<file path="src/rtl/psp_arb_pkg.sv">
// Shared types and constants for the PSP memory arbiter.
package psp_arb_pkg;

    localparam int unsigned MAX_PORTS   = 8;
    localparam int unsigned MAX_LATENCY = 4;

    // Port-id width: clog2(n), never narrower than one bit.
    function automatic int unsigned port_id_w(input int unsigned n);
        return (n > 1) ? 32'($clog2(n)) : 32'd1;
    endfunction

    localparam int unsigned MAX_ID_W = port_id_w(MAX_PORTS);

    typedef struct packed {
        logic                valid;
        logic [MAX_ID_W-1:0] port;
        logic                we;
    } inflight_t;

endpackage

</file>
<file path="src/rtl/psp_rr_arbiter.sv">
// Single-grant arbiter: round-robin by default, lowest-index-wins when
// PSP_ARB_FIXED_PRIORITY_EN is defined (rr_ptr then does not exist).
module psp_rr_arbiter
    import psp_arb_pkg::*;
#(
    parameter int unsigned NUM_PORTS = 2
) (
    input  logic                            clk,
    input  logic                            reset,
    input  logic [NUM_PORTS-1:0]            valid,
    output logic [NUM_PORTS-1:0]            grant,
    output logic [port_id_w(NUM_PORTS)-1:0] grant_id,
    output logic                            grant_any
);
    localparam int unsigned PW = port_id_w(NUM_PORTS);

    assign grant = grant_any ? (NUM_PORTS'(1) << grant_id) : '0;

`ifdef PSP_ARB_FIXED_PRIORITY_EN
    logic unused_ok;
    assign unused_ok = clk ^ reset;

    always_comb begin
        grant_any = 1'b0;
        grant_id  = '0;
        for (int unsigned i = 0; i < NUM_PORTS; i++) begin
            if (!grant_any && valid[i]) begin
                grant_any = 1'b1;
                grant_id  = PW'(i);
            end
        end
    end
`else
    logic [PW-1:0] rr_ptr;

    // (base + off) mod NUM_PORTS, with off < NUM_PORTS
    function automatic logic [PW-1:0] rot_idx(input logic [PW-1:0] base,
                                              input int unsigned off);
        int unsigned s;
        s = 32'(base) + off;
        if (s >= NUM_PORTS) s = s - NUM_PORTS;
        return PW'(s);
    endfunction

    // Search starts at rr_ptr and wraps past the last port.
    always_comb begin
        grant_any = 1'b0;
        grant_id  = '0;
        for (int unsigned i = 0; i < NUM_PORTS; i++) begin
            if (!grant_any && valid[rot_idx(rr_ptr, i)]) begin
                grant_any = 1'b1;
                grant_id  = rot_idx(rr_ptr, i);
            end
        end
    end

    // With one port the wrap keeps the pointer at zero.
    always_ff @(posedge clk or posedge reset) begin
        if (reset) begin
            rr_ptr <= '0;
        end else if (grant_any) begin
            rr_ptr <= rot_idx(grant_id, 1);
        end
    end
`endif

endmodule

</file>
<file path="src/rtl/psp_mem_arbiter.sv">
// N-port arbiter onto a single memory with a fixed read latency.
// Optional build macro: PSP_ARB_FIXED_PRIORITY_EN (fixed priority instead of round-robin).
module psp_mem_arbiter
    import psp_arb_pkg::*;
#(
    parameter int unsigned NUM_PORTS   = 2,
    parameter int unsigned ADDR_W      = 32,
    parameter int unsigned DATA_W      = 32,
    parameter int unsigned MEM_LATENCY = 1
) (
    input  logic                             clk,
    input  logic                             reset,
    input  logic [NUM_PORTS-1:0]             req_valid,
    output logic [NUM_PORTS-1:0]             req_ready,
    input  logic [NUM_PORTS-1:0][ADDR_W-1:0] req_addr,
    input  logic [NUM_PORTS-1:0][DATA_W-1:0] req_wdata,
    input  logic [NUM_PORTS-1:0]             req_we,
    output logic [NUM_PORTS-1:0]             rsp_valid,
    output logic [DATA_W-1:0]                rsp_rdata,
    output logic [ADDR_W-1:0]                mem_addr,
    output logic [DATA_W-1:0]                mem_data_i,
    input  logic [DATA_W-1:0]                mem_data_o,
    output logic                             mem_data_en,
    output logic                             mem_write_en
);
    localparam int unsigned PW = port_id_w(NUM_PORTS);

    if (NUM_PORTS < 1 || NUM_PORTS > MAX_PORTS ||
        MEM_LATENCY < 1 || MEM_LATENCY > MAX_LATENCY) begin : g_bad_param
        $error("psp_mem_arbiter: NUM_PORTS or MEM_LATENCY out of range");
    end

    logic [NUM_PORTS-1:0] live_valid;
    logic [PW-1:0]        grant_id;
    logic                 grant_any;
    inflight_t            pipe [MEM_LATENCY];
    inflight_t            tail;

    // Reset masks requests so no grant or memory strobe escapes while held.
    assign live_valid = reset ? '0 : req_valid;

    psp_rr_arbiter #(
        .NUM_PORTS (NUM_PORTS)
    ) u_arb (
        .clk       (clk),
        .reset     (reset),
        .valid     (live_valid),
        .grant     (req_ready),
        .grant_id  (grant_id),
        .grant_any (grant_any)
    );

    // Winner's request goes straight to memory in the grant cycle.
    always_comb begin
        mem_data_en  = grant_any;
        mem_write_en = 1'b0;
        mem_addr     = '0;
        mem_data_i   = '0;
        if (grant_any) begin
            mem_write_en = req_we[grant_id];
            mem_addr     = req_addr[grant_id];
            mem_data_i   = req_wdata[grant_id];
        end
    end

    // In-flight tracker, one stage per cycle of memory latency.
    always_ff @(posedge clk or posedge reset) begin
        if (reset) begin
            for (int unsigned i = 0; i < MEM_LATENCY; i++) begin
                pipe[i] <= '0;
            end
        end else begin
            pipe[0].valid <= grant_any;
            pipe[0].port  <= MAX_ID_W'(grant_id);
            pipe[0].we    <= mem_write_en;
            for (int unsigned i = 1; i < MEM_LATENCY; i++) begin
                pipe[i] <= pipe[i-1];
            end
        end
    end

    assign tail      = pipe[MEM_LATENCY-1];
    assign rsp_valid = tail.valid ? (NUM_PORTS'(1) << tail.port) : '0;
    assign rsp_rdata = (tail.valid && !tail.we) ? mem_data_o : '0;

endmodule
</file>
<file path="config.mk">
export PLATFORM = asap7
export DESIGN_NAME = psp_mem_arbiter
export DESIGN_NICKNAME = d
export VERILOG_FILES = /design/src/rtl/psp_arb_pkg.sv /design/src/rtl/psp_rr_arbiter.sv /design/src/rtl/psp_mem_arbiter.sv
export SDC_FILE = /design/constraint.sdc
export NUM_CORES = 1
export LEC_CHECK = 0
export BUFFER_PORTS_ARGS = -buffer_cell BUFx2_ASAP7_75t_R
export CAP_MARGIN = 20
export CORE_ASPECT_RATIO = 0.75
export CORE_MARGIN = 1
export CORE_UTILIZATION = 36
export CORNER = WC
export CTS_CLUSTER_SIZE = 10
export DETAILED_ROUTE_END_ITERATION = 12
export MAX_ROUTING_LAYER = M5
export PLACE_DENSITY = 0.83
export SETUP_SLACK_MARGIN = 2.0
export SYNTH_ARGS = -nofsm -noshare
export SYNTH_HDL_FRONTEND = slang
export SYNTH_SLANG_ARGS = --single-unit
</file>
<file path="constraint.sdc">
# times in ps, capacitances in fF
create_clock -name clk -period 420 [get_ports clk]
set_input_delay 84 -clock clk [delete_from_list [all_inputs] [get_ports clk]]
set_output_delay 84 -clock clk [all_outputs]
set_load 0.5 [all_outputs]
</file>
==> results.md, run 1 <==
- The remaining antenna violation count after routing is 0.
- The post-route clock period utilization is 106%.
- The per-cell via count in the routed design is 6.73.
- The floorplan step defined a core boundary enclosing 77.2 µm².
- The checks that failed: negative setup slack.
- The standard-cell row count is 28.
- Ranked by instance count, the synthesized netlist is headed by AND2x2 (67), AND4x1 (65), AO21x2 (39), AND3x1 (33), AO21x1 (27).
- The congestion estimate from routability-driven global placement came to 0.699.
- Power comes to around 0.00012 W.
- At the end of the flow the core is filled with cells to between 60 and 70%.
- The area of the mapped netlist is between 20 and 30 µm².
- Once layout is complete, the cells apart from fillers number ~590.
- The overall routed net length is 1190 µm.
- The run finished, with violations left.
- The number of clock buffers inserted by TritonCTS is 3.
- The Yosys warning count is 1.
- The clock root buffer is BUFx2.
- The final critical delay including setup and external delays is 444 ps.
- The dominant cell by count in the synthesized netlist is AND2x2.
- The setup slack at placement is roughly 24 ps.
- The area enclosed by the die boundary is 119 µm².
- In the final design database the tool counted 698 nets.
- The first-pass GRT wire length is approximately 1800 µm.
- The critical path arrival is between 300 and 400 ps.
- The number of pins exceeding their max-slew limit in the final report was 0.
- The smallest setup slack after layout is -24.3 ps.
- Clock tree synthesis found a total of 4 sinks.
- The reg-to-reg critical path startpoint is u_arb.rr_ptr$_DFFE_PP0P_.
- The post-synthesis cell type with the largest combined area is AND4x1.
- By area the synthesized netlist is led by AND4x1 (23%), AND2x2 (21%), AO21x2 (14%).
- In this run the deepest clock path goes through 2 buffers.
- The synthesized design devotes to its leading area cell type between 20% and 30% of total area.
- In this run the count of I/O pins placed on the die edge is approximately 270.
- TritonCTS built the clock tree.
- In this run the most critical hold path is launched from reset.
- The number of setup buffers added after CTS is 0.
- The total count of hold-check failures in the final report is 0.
- The clock insertion delay at the later pin of the skew report is around 50 ps.
- The cell leakage power is just over 700 nW.
- The worst slew margin relative to its limit is a little over half.
- The count of placed standard cells including taps is about 580.
- Across the routed clock network, the largest skew measured is ~0.8 ps.
- The count of unresolved DRC violations after routing is 0.
- The number of global-route vias before repair came to ~3.8k.
- The H-tree depth is 1.
- The synthesis-to-layout area growth is 68.9%.
- The endpoint class of the critical path is an output pin.
- The final-report setup violation count is 65.
- The maximum net fanout on the critical path is 39.
- The number of cells on the worst hold path is 2.
- Summed over all nets, the half-perimeter wirelength after detailed placement is ~1000 µm.
- The netlist uses 18 different library cells.
- The fraction of layout instances using a drive strength above 1 is 74.2%.
- The endpoint of the most critical register-to-register path is pipe[0]$_DFF_PP0_.
- Max-cap violations in this run came to 0.
- The kind of launch point of the worst setup path is a flip-flop.
- Once the floorplan was initialized, standard cells occupied approximately 37% of the core.
- For this design the ratio of total power to cell area is between 2000 and 2500 nW/µm².
- The average cell area after synthesis is 0.0996 µm².
- The first-pass iteration count of the detailed router is 3.
- 0 antenna diodes ended up in the layout.
- The most used flip-flop cell after synthesis is DFFASRHQNx1.
- Counting every instance in the synthesized netlist gives around 290.
- The total via count after detailed routing is around 4k.
- The maximum vdd ir drop is between 800 and 900 µV.
- The violation count after the first detailed-route iteration is 56.
- Measured in cells, the most critical reg-to-reg path has a length of 4.
- The tightest hold path in the finished design has a slack of 56.5 ps.
- Port buffering added about 270 buffers.
- The register bit total from synthesis is 4.
- After global routing the overflow that remains totals 0.
- After detailed routing, the average wire length per cell comes to a little over 2 µm.
- The required arrival time at the worst endpoint is 336 ps.
- Sequential elements use 5.32% of the synthesized area.
- For this run, the top clock speed supported by timing is ~2.3 GHz.
- The class of the worst hold path is input port to flip-flop.
- Clock-pin slew was measured on the worst setup and hold paths at 14 ps.
- The async set-or-reset flop fraction in the synthesized netlist is 100%.
- The largest net degree at the start of global routing is slightly above 40.
- The worst hold path terminates at u_arb.rr_ptr$_DFFE_PP0P_.
- The worst-margin pin slew is around 150 ps.
- Measured along the y axis, the die boundary spans approximately 9.7 µm.
- The die span in x is 12.3 µm.
- The classification of the worst setup path is flip-flop to output pin.
- The slack of the worst reg-to-reg path is ~110 ps.
- Setup repair after global routing could not meet its margin everywhere.
- The total track usage is around 15%.
-- logic make-up (layout without fill, tap and decap cells) --
kind of cell / count (synthesis) / count (layout) / synth area share (%)
simple gates: 167 / 167 / 54.8
compound gates: 69 / 69 / 23.4
buf+inv: 45 / 286 / 16.3
flops: 4 / 4 / 5.32
other cells: 1 / 4 / 0.154
-- sequential cells by signal, summed over array words and instances (netlist names) --
name          cells
pipe              3
u_arb.rr_ptr      1
-- critical path, cell delays in order, from the launching register on --
cell and delay, ps:
DFFASRHQNx1 109, NAND2x2 42, BUFx12f 44, AND4x1 54
AO21x1 28, BUFx3 25
-- placed cells by master (no fill, tap or decap) --
cell,instances
TIEHIx1,4
OA21x2,2
BUFx5,2
BUFx6f,3
AND2x2,67
INVx1,2
AO21x2,39
NAND2x2,1
BUFx3,68
NOR2x1,1
BUFx2,207
INVx4,1
AO21x1,27
BUFx4,1
DFFASRHQNx1,4
AND4x1,65
OAI21x1,1
BUFx12f,2
AND3x1,33
-- worst max-delay path by stage --
stage	from	to	slack [ps]
2_1_floorplan	u_arb.rr_ptr$_DFFE_PP0P_	mem_data_i[11]	60
6_report	u_arb.rr_ptr$_DFFE_PP0P_	mem_addr[10]	-24
5_1_grt	u_arb.rr_ptr$_DFFE_PP0P_	mem_addr[10]	-35
3_3_place_gp	req_valid[0]	mem_write_en	30
3_5_place_dp	u_arb.rr_ptr$_DFFE_PP0P_	mem_write_en	24
4_1_cts	u_arb.rr_ptr$_DFFE_PP0P_	mem_addr[10]	-21
-- where the power goes --
part           internal, W    total, W  switching (W)
Clock           0.00000558  0.00000908     0.00000349
Sequential      0.00000772  0.00000855    0.000000822
Combinational    0.0000616    0.000101      0.0000383
Total            0.0000749    0.000118      0.0000427
-- final cells by class --
class	count	area, µm²
Sequential cell	4	1.52
Tap cell	56	1.63
Tie cell	4	0.175
Clock buffer	3	0.219
Timing Repair Buffer	280	22.1
Multi-Input combinational cell	236	22.3
Fill cell	467	29.0
Inverter	3	0.175
-- metal layers --
metal  global-route usage, %  vias up  wire length (µm)
M5                      7.72        0               139
M6                         -        0                 0
M2                      23.8     1874               369
M4                      5.88      144               219
M3                      18.8      396               459
M7                         -        -                 0
M1                         -     1528                 -
-- stage by stage --
stage	TNS [ps]	instance area (µm²)
2_1_floorplan	0	28.6
3_3_place_gp	0	46.7
3_5_place_dp	0	46.7
4_1_cts	-888	48.0
5_1_grt	-1711	48.1
6_report	-993	48.1
-- timing repair --
item	in CTS	in global routing
endpoints found under the setup margin	67	82
hold buffers	0	0
gates resized for setup	64	6
pin swaps	2	0
Power figures use the tool's default switching activity.
==> inputs of run 2 (changes only) <==
--- a/config.mk
+++ b/config.mk
@@ -8,14 +8,15 @@
 export BUFFER_PORTS_ARGS = -buffer_cell BUFx2_ASAP7_75t_R
 export CAP_MARGIN = 20
 export CORE_ASPECT_RATIO = 0.75
-export CORE_MARGIN = 1
-export CORE_UTILIZATION = 36
+export CORE_UTILIZATION = 35
 export CORNER = WC
 export CTS_CLUSTER_SIZE = 10
 export DETAILED_ROUTE_END_ITERATION = 12
 export MAX_ROUTING_LAYER = M5
-export PLACE_DENSITY = 0.83
+export PLACE_DENSITY_LB_ADDON = 0.08
 export SETUP_SLACK_MARGIN = 2.0
 export SYNTH_ARGS = -nofsm -noshare
 export SYNTH_HDL_FRONTEND = slang
+export SYNTH_HIERARCHICAL = 1
+export SYNTH_MINIMUM_KEEP_SIZE = 0
 export SYNTH_SLANG_ARGS = --single-unit
==> results.md, run 2 <==
- The required arrival time at the worst endpoint is 336 ps (about the same).
- The internal portion of total power is 0.0000797 W (was 0.0000749 W).
- Largest registers ranked by flip-flop count: pipe: 3 flops, u_arb/rr_ptr: 1 flops (was pipe: 3 flops, u_arb.rr_ptr: 1 flops).
- The starting utilization of the core area was 36.5% (was 36.9%).
- The most common flop cell mapped by yosys is DFFASRHQNx1 (unchanged).
- Outcome: finished, violations left (unchanged).
- The placer's final routability congestion estimate is 0.645 (was 0.699).
- The worst-margin pin slew is 110 ps (was 153 ps).
- The net switching power of the design is 0.0000380 W (was 0.0000427 W).
- The maximum clock rate was 2.14 GHz (was 2.25 GHz).
- The M4 routed wirelength came to 189 µm (was 219 µm).
- The count of maximum capacitance violations is 0 (unchanged).
- The summed negative setup slack over all endpoints is -2832 ps (was -993 ps).
- Leading cell types by total area after synthesis: AND2x2 (35%), AO21x1 (21%), AND2x4 (14%) (was AND4x1 (23%), AND2x2 (21%), AO21x2 (14%)).
- The number of buffer cells added on primary ports was 267 (unchanged).
- The number of distinct library cell variants in the gate-level netlist after synthesis is 16 (was 18).
- The final critical delay including setup and external delays was 468 ps (was 444 ps).
- The maximum net fanout on the critical path is 20 (was 39).
- The largest buffer count on any clock path is 2 (unchanged).
- In this design, the critical path's most frequently occurring cell is AND2x4.
- The cell area power density is 2420 nW/µm² (was 2460 nW/µm²).
- The kind of launch point of the worst setup path was an input port (was flip-flop).
- The die span in x came to 12.1 µm (was 12.3 µm).
- The slowest cell on the critical path is AND2x4 (was DFFASRHQNx1).
- The worst hold margin is 40.4 ps (was 56.5 ps).
- The cell leakage power is 770 nW (was 721 nW).
- The sum of routed wire segments on M2 is 346 µm (was 369 µm).
- The clock root buffer is BUFx2 (unchanged).
- The smallest setup slack after layout was -47.7 ps (was -24.3 ps).
- The endpoint class of the critical path is an output pin (unchanged).
- The largest net degree at the start of global routing is 34 (was 41).
- The total track usage came to 14.0% (was 14.7%).
- The delay of the slowest cell on the worst path is 42 ps (was 109 ps).
- The overall routed net length was 1070 µm (was 1190 µm).
- The register ranked first by flip-flop count is pipe (unchanged).
- The TritonCTS clock tree was built (unchanged).
- The clock-pin slew reported for the worst setup and hold paths after clock tree synthesis was 15 ps (was 14 ps).
- The synthesis-to-layout area growth was 83.5% (was 68.9%).
- The wire length on M3 is 380 µm (was 459 µm).
- The post-route total power came to 0.000118 W (about the same).
- The flip-flop count of the largest register after layout is 3 (unchanged).
- The average cell area after synthesis is 0.0971 µm² (was 0.0996 µm²).
- The register bit total from synthesis is 4 (unchanged).
- The final antenna diode count is 0 (unchanged).
- The count of unresolved DRC violations after routing came to 0 (unchanged).
- The number of global-route vias before repair is 3410 (was 3816).
- The total count of hold-check failures in the final report is 0 (unchanged).
- The dominant cell by count in the synthesized netlist is AND2x2 (unchanged).
- The number of clock buffers inserted by TritonCTS is 3 (unchanged).
- Cells along the critical path: BUFx2, INVx3, AND2x4, NAND2x2, AND2x4, BUFx6f, AND2x2, AO21x1, AND2x4, BUFx2 (was NAND2x2, BUFx12f, AND4x1, AO21x1, BUFx3).
- The first-pass GRT wire length is 1610 µm (was 1790 µm).
- The most common cell after layout, fill and taps aside was BUFx2 (unchanged).
- Violated checks: negative setup slack (unchanged).
- The final-report setup violation count is 65 (unchanged).
- The number of pins exceeding their max-slew limit in the final report was 0 (unchanged).
- The fraction of layout instances using a drive strength above 1 is 80.0% (was 74.2%).
- The setup slack at placement is -40.3 ps (was 24.4 ps).
- The sequential fraction of design power is 7.2% (about the same).
- The post-synthesis cell type with the largest combined area is AND2x2 (was AND4x1).
- The area of the mapped netlist is 26.7 µm² (was 28.5 µm²).
- Top library cells by usage in the layout, fill and taps aside: BUFx2 (268), AND2x2 (107), AO21x1 (65) (was BUFx2 (207), BUFx3 (68), AND2x2 (67)).
- The post-route clock period utilization is 111% (was 106%).
- The number of primary I/O pins came to 268 (unchanged).
- The worst slew margin relative to its limit is 65.5% (was 52.2%).
- The area share of the largest cell type after synthesis is 35.4% (was 23.3%).
- The maximum vdd ir drop is 787 µV (was 887 µV).
- The area enclosed by the die boundary was 116 µm² (was 119 µm²).
- The standard-cell row count is 27 (was 28).
- The classification of the worst setup path is input port to output pin (was flip-flop to output pin).
- The Yosys warning count is 33 (was 1).
- The net switching fraction of the power is 32.1% (was 36.1%).
- The core footprint was 73.2 µm² (was 77.2 µm²).
- The die outline height came to 9.57 µm (was 9.70 µm).
- Commonest cells in the synthesized netlist: AND2x2 (108), AO21x1 (65), AND3x1 (32), AND2x4 (26), BUFx2 (16) (was AND2x2 (67), AND4x1 (65), AO21x2 (39), AND3x1 (33), AO21x1 (27)).
- The post-synthesis cell count is 275 (was 286).
- The total via count after detailed routing was 3499 (was 3942).
- The first-pass iteration count of the detailed router was 2 (was 3).
- The post-detailed-placement half-perimeter wirelength came to 934 µm (was 996 µm).
- The final instance area was 49.0 µm² (was 48.1 µm²).
- The per-cell via count in the routed design is 5.85 (was 6.73).
- The remaining antenna violation count after routing is 0 (unchanged).
- The final-stage net count is 712 (was 698).
- The clock insertion delay at the later pin of the skew report is 50 ps (about the same).
- The sequential fraction of the synthesis area is 5.68% (was 5.32%).
- The largest clock skew in the final design is 2.38 ps (was 0.797 ps).
- The portion of total power attributed to combinational logic is 85.2% (was 85.1%).
- The placed standard-cell area is 48.0 µm² (was 46.7 µm²).
- The violation count after the first detailed-route iteration came to 68 (was 56).
- The class of the worst hold path is input port to asynchronous set/reset pin (was input port to flip-flop).
- The async set-or-reset flop fraction in the synthesized netlist is 100% (unchanged).
- The average wire per cell in the routed design is 1.78 µm (was 2.03 µm).
- The H-tree depth is 1 (unchanged).
- The leftover overflow at the end of global routing was 0 (unchanged).
- The part of the power in the clock network is 7.6% (was 7.7%).
- The critical path arrival is 384 ps (was 360 ps).
- The number of clock sinks is 4 (unchanged).
- Setup repair after global routing missed its margin: yes (unchanged).
[run 2: changes by cell type after synthesis, sizes merged, moves of 2 or more]
cell and delta:
AND4 -65, AND2 +67, BUF -14, INV +2
[run 2: final cells by class]
| class | instances | area (µm²) |
|---|---|---|
| Clock buffer | 3 | 0.219 |
| Fill cell | 439 | 24.2 |
| Inverter | 5 | 0.335 |
| Multi-Input combinational cell | 236 | 22.4 |
| Sequential cell | 4 | 1.52 |
| Tap cell | 54 | 1.57 |
| Tie cell | 4 | 0.175 |
| Timing Repair Buffer | 292 | 22.8 |
[run 2: through the flow]
step / std cells / util (%)
after floorplan: 277 / -
after global placement: 592 / 65.5
after detailed placement: 592 / 65.5
after CTS: 598 / 66.4
after global routing: 598 / 66.9
final: 598 / 66.9
[run 2: worst max-delay path, delay by kind of cell]
| family | cells | cell delay, ps |
|---|---|---|
| AO/OA/AOI/OAI | 1 | 35 |
| AND/OR/NAND/NOR | 5 | 151 |
| buffers and inverters | 4 | 110 |
[run 2: final timing paths]
check                                         start                        to  slack, ps  cells after the start
max                                           reset             mem_data_i[1]        -48                     10
min                                           reset  u_arb/rr_ptr$_DFFE_PP0P_         40                      2
max reg2reg                u_arb/rr_ptr$_DFFE_PP0P_         pipe[0]$_DFF_PP0_         89                      6
min reg2reg                u_arb/rr_ptr$_DFFE_PP0P_  u_arb/rr_ptr$_DFFE_PP0P_        134                      3
max in group asynchronous                     reset         pipe[4]$_DFF_PP0_        331                      3
min in group clk                          req_we[0]         pipe[0]$_DFF_PP0_         93                      3
[run 2: power groups by stage]
stage / Sequential (W) / Combinational (W) / Clock (W)
final: 0.00000853 / 0.000101 / 0.00000904
after global routing: 0.00000861 / 0.000106 / 0.00000988
after CTS: 0.00000854 / 0.000100 / 0.00000934
after detailed placement: 0.00000864 / 0.0000986 / 0
after global placement: 0.00000864 / 0.0000978 / 0
after floorplan: 0.00000889 / 0.0000557 / 0
[run 2: per-layer routing]
layer  track usage, %  vias up  part of all wire (%)
M1                  -     1423                     -
M7                  -        -                     0
M6                  -        0                     0
M3               17.4      332                    36
M2               20.7     1601                    32
M5               8.38        0                    14
M4               7.44      143                    18
[run 2: cell families after synthesis]
family / synth area share (%)
and+or+nand+nor: 61.4
AOI/OAI and AO/OA: 22.1
buffers and inverters: 10.5
DFF: 5.68
other: 0.328
[run 2: timing repair]
| action | in CTS | in global routing |
|---|---|---|
| cloned | 2 | 0 |
| setup buffers | 1 | 0 |
| resized for setup | 8 | 13 |
| setup endpoints to repair | 66 | 66 |
| hold buffers | 0 | 0 |
| endpoints found under the hold margin | 0 | 0 |
| pin swaps | 2 | 1 |
==> inputs of run 3 (changes only) <==
--- a/config.mk
+++ b/config.mk
@@ -5,10 +5,11 @@
 export SDC_FILE = /design/constraint.sdc
 export NUM_CORES = 1
 export LEC_CHECK = 0
+export ABC_AREA = 1
 export BUFFER_PORTS_ARGS = -buffer_cell BUFx2_ASAP7_75t_R
 export CAP_MARGIN = 20
 export CORE_ASPECT_RATIO = 0.75
-export CORE_UTILIZATION = 35
+export CORE_UTILIZATION = 36
 export CORNER = WC
 export CTS_CLUSTER_SIZE = 10
 export DETAILED_ROUTE_END_ITERATION = 12
==> results.md, run 3 <==
- The leftover overflow at the end of global routing is 0 (unchanged).
- Commonest cells in the synthesized netlist: NOR2x1 (131), OAI21x1 (66), AND3x1 (32), BUFx6f (12), BUFx12f (6) (was AND2x2 (108), AO21x1 (65), AND3x1 (32), AND2x4 (26), BUFx2 (16)).
- The total buffers and inverters traversed by the critical path is 4 (unchanged).
- The clock insertion delay at the later pin of the skew report came to 50 ps (about the same).
- The final instance area came to 49.6 µm² (was 49.0 µm²).
- The number of pins exceeding their max-slew limit in the final report is 0 (unchanged).
- The maximum clock rate is 2.20 GHz (was 2.14 GHz).
- The final-report setup violation count is 65 (unchanged).
- The remaining antenna violation count after routing is 0 (unchanged).
- The slowest cell on the critical path is AND2x6 (was AND2x4).
- The count of unresolved DRC violations after routing is 0 (unchanged).
- The count of maximum capacitance violations is 0 (unchanged).
- The sequential fraction of the synthesis area is 5.27% (was 5.68%).
- The class of the worst hold path was input port to asynchronous set/reset pin (unchanged).
- The final critical delay including setup and external delays is 455 ps (was 468 ps).
- The top cell family by delay on the critical path is simple AND/OR/NAND/NOR gates (unchanged).
- The total via count after detailed routing came to 3446 (was 3499).
- The worst-case reg-to-reg path depth is 5 (was 6).
- The overall routed net length was 1050 µm (was 1070 µm).
- Top library cells by usage in the layout, fill and taps aside: BUFx2 (277), NOR2x1 (131), OAI21x1 (66) (was BUFx2 (268), AND2x2 (107), AO21x1 (65)).
- The H-tree depth is 1 (unchanged).
- The async set-or-reset flop fraction in the synthesized netlist was 100% (unchanged).
- Outcome: finished, violations left (unchanged).
- The maximum vdd ir drop was 1070 µV (was 787 µV).
- The worst-margin pin slew was 102 ps (was 110 ps).
- The area share of the largest cell type after synthesis was 39.9% (was 35.4%).
- The post-synthesis cell count came to 276 (was 275).
- The average cell area after synthesis is 0.104 µm² (was 0.0971 µm²).
- The total count of hold-check failures in the final report is 0 (unchanged).
- The classification of the worst setup path is input port to output pin (unchanged).
- Setup repair after global routing missed its margin: yes (unchanged).
- The average wire per cell in the routed design is 1.74 µm (was 1.78 µm).
- The post-synthesis cell type with the largest combined area is NOR2x1 (was AND2x2).
- The die span in x is 12.3 µm (was 12.1 µm).
- The worst slew margin relative to its limit was 68.3% (was 65.5%).
- The endpoint of the most critical register-to-register path is pipe[0]$_DFF_PP0_ (unchanged).
- The first-pass iteration count of the detailed router is 3 (was 2).
- The most numerous cell on the critical path is BUFx2 (was AND2x4).
- The final-stage net count is 714 (was 712).
- The violation count after the first detailed-route iteration is 29 (was 68).
- The total track usage came to 13.2% (was 14.0%).
- The placed standard-cell area is 48.4 µm² (was 48.0 µm²).
- The dominant cell by count in the synthesized netlist is NOR2x1 (was AND2x2).
- The smallest setup slack after layout came to -34.6 ps (was -47.7 ps).
- The cell area power density is 2300 nW/µm² (was 2420 nW/µm²).
- The count of placed standard cells including taps was 596 (was 592).
- The largest net degree at the start of global routing came to 34 (unchanged).
- Cells along the critical path: BUFx2, INVx1, AND2x2, NAND2x2, AND2x6, BUFx16f, OAI21x1, NOR2x1, BUFx2 (was BUFx2, INVx3, AND2x4, NAND2x2, AND2x4, BUFx6f, AND2x2, AO21x1, AND2x4, BUFx2).
- The Yosys warning count is 33 (unchanged).
- The cell leakage power is 638 nW (was 770 nW).
- The area of the mapped netlist is 28.8 µm² (was 26.7 µm²).
- The largest clock skew in the final design is 1.74 ps (was 2.38 ps).
- The cell count along the critical path is 9 (was 10).
- The post-route core utilization is 64.0% (was 66.9%).
- The most common cell after layout, fill and taps aside is BUFx2 (unchanged).
- The number of primary I/O pins is 268 (unchanged).
- The delay of the slowest cell on the worst path was 49 ps (was 42 ps).
- The endpoint class of the critical path is an output pin (unchanged).
- The area enclosed by the die boundary is 120 µm² (was 116 µm²).
- The register bit total from synthesis came to 4 (unchanged).
- The most common flop cell mapped by yosys is DFFASRHQNx1 (unchanged).
- The post-route clock period utilization was 108% (was 111%).
- The flip-flop count of the largest register after layout came to 3 (unchanged).
- The largest buffer count on any clock path is 2 (unchanged).
- Leading cell types by total area after synthesis: NOR2x1 (40%), OAI21x1 (27%), AND3x1 (9.7%) (was AND2x2 (35%), AO21x1 (21%), AND2x4 (14%)).
- The register ranked first by flip-flop count is pipe (unchanged).
- The number of clock sinks is 4 (unchanged).
- The fraction of layout instances using a drive strength above 1 came to 55.5% (was 80.0%).
- The number of distinct library cell variants in the gate-level netlist after synthesis is 17 (was 16).
- The TritonCTS clock tree is built (unchanged).
- The placer's final routability congestion estimate is 0.615 (was 0.645).
- The clock-pin slew reported for the worst setup and hold paths after clock tree synthesis was 14 ps (was 15 ps).
- The final antenna diode count was 0 (unchanged).
- Largest registers ranked by flip-flop count: pipe: 3 flops, u_arb/rr_ptr: 1 flops (unchanged).
- The core footprint is 77.6 µm² (was 73.2 µm²).
- The die outline height is 9.74 µm (was 9.57 µm).
- The number of global-route vias before repair is 3424 (was 3410).
- The post-route non-filler standard cell count came to 602 (was 598).
- The kind of launch point of the worst setup path is an input port (unchanged).
- The number of buffers inserted by hold repair at cts was 0 (unchanged).
- The post-detailed-placement half-perimeter wirelength was 932 µm (was 934 µm).
- The post-route total power was 0.000114 W (was 0.000118 W).
- The per-cell via count in the routed design is 5.72 (was 5.85).
- The maximum net fanout on the critical path is 30 (was 20).
- The critical path arrival was 371 ps (was 384 ps).
- The required arrival time at the worst endpoint came to 336 ps (about the same).
- The standard-cell row count is 28 (was 27).
- The slack of the worst reg-to-reg path is 112 ps (was 89 ps).
- The clock root buffer is BUFx2 (unchanged).
- Violated checks: negative setup slack (unchanged).
- The number of buffer cells added on primary ports is 267 (unchanged).
- The synthesis-to-layout area growth is 72.7% (was 83.5%).
- The first-pass GRT wire length is 1600 µm (was 1610 µm).
- The starting utilization of the core area came to 37.1% (was 36.5%).
- The number of clock buffers inserted by TritonCTS is 3 (unchanged).
- The number of fill cells came to 477 (was 439).
- The reg-to-reg critical path startpoint is u_arb/rr_ptr$_DFFE_PP0P_ (unchanged).
-- run 3: changes by cell type in the layout (fill, tap and decap cells not counted), sizes merged --
cell / change
AND2: -130
NOR2: +130
OAI21: +65
INV: +2
AOI21: +1
OA21: -1
AO21: -65
-- run 3: final cells by class --
class	count	area [µm²]	share of cell area, %
timing repair buffer	292	22.9	46.2
multi-input combinational	236	22.7	45.8
tap	56	1.63	3.29
sequential	4	1.52	3.05
inverter	6	0.335	0.675
clock buffer	3	0.219	0.441
tie	4	0.175	0.352
timing repair inverter	1	0.0875	0.176
-- run 3: worst max-delay path by stage --
stage               startpoint        endpoint  slack, ps
floorplan                reset    mem_addr[11]         14
global placement         reset   mem_data_i[5]        -32
detailed placement       reset  mem_data_i[14]        -39
CTS                      reset    mem_write_en        -32
global route             reset    mem_addr[14]        -47
finish                   reset    mem_addr[14]        -35
-- run 3: through the flow --
stage / setup slack [ps] / hold WS, ps / TNS (ps)
after floorplan: 13.8 / 61.9 / 0
after global placement: -32.3 / 91.7 / -1837
after detailed placement: -38.9 / 92.9 / -2084
after CTS: -31.5 / 38.3 / -1739
after global routing: -47.1 / 37.8 / -2682
final: -34.6 / 38.2 / -1892
-- run 3: power breakdown --
group	total [W]	internal [W]	switching (W)
combinational	0.0000966	0.0000512	0.0000448
sequential	0.00000866	0.00000789	0.000000765
clock	0.00000888	0.00000558	0.00000330
-- run 3: repair_timing --
action                     in CTS  in global routing
pin swaps                       0                  7
setup buffers                   1                  1
resized for setup               7                  9
setup endpoints to repair      66                 70
cloned                          0                  1
-- run 3: layer usage --
layer  vias to the layer above  track usage (%)  wire [µm]
M1                        1427                -          -
M2                        1534             20.4        325
M3                         332             15.9        380
M4                         153             6.29        193
M5                           0             8.36        148
M6                           0                -          0
M7                           -                -          0
-- run 3: kinds of logic after synthesis --
| family | count (synthesis) | synth area share, % |
|---|---|---|
| flops | 4 | 5.27 |
| other cells | 2 | 0.304 |
| buf+inv | 34 | 15.4 |
| compound gates | 67 | 27.2 |
| simple gates | 169 | 51.8 |
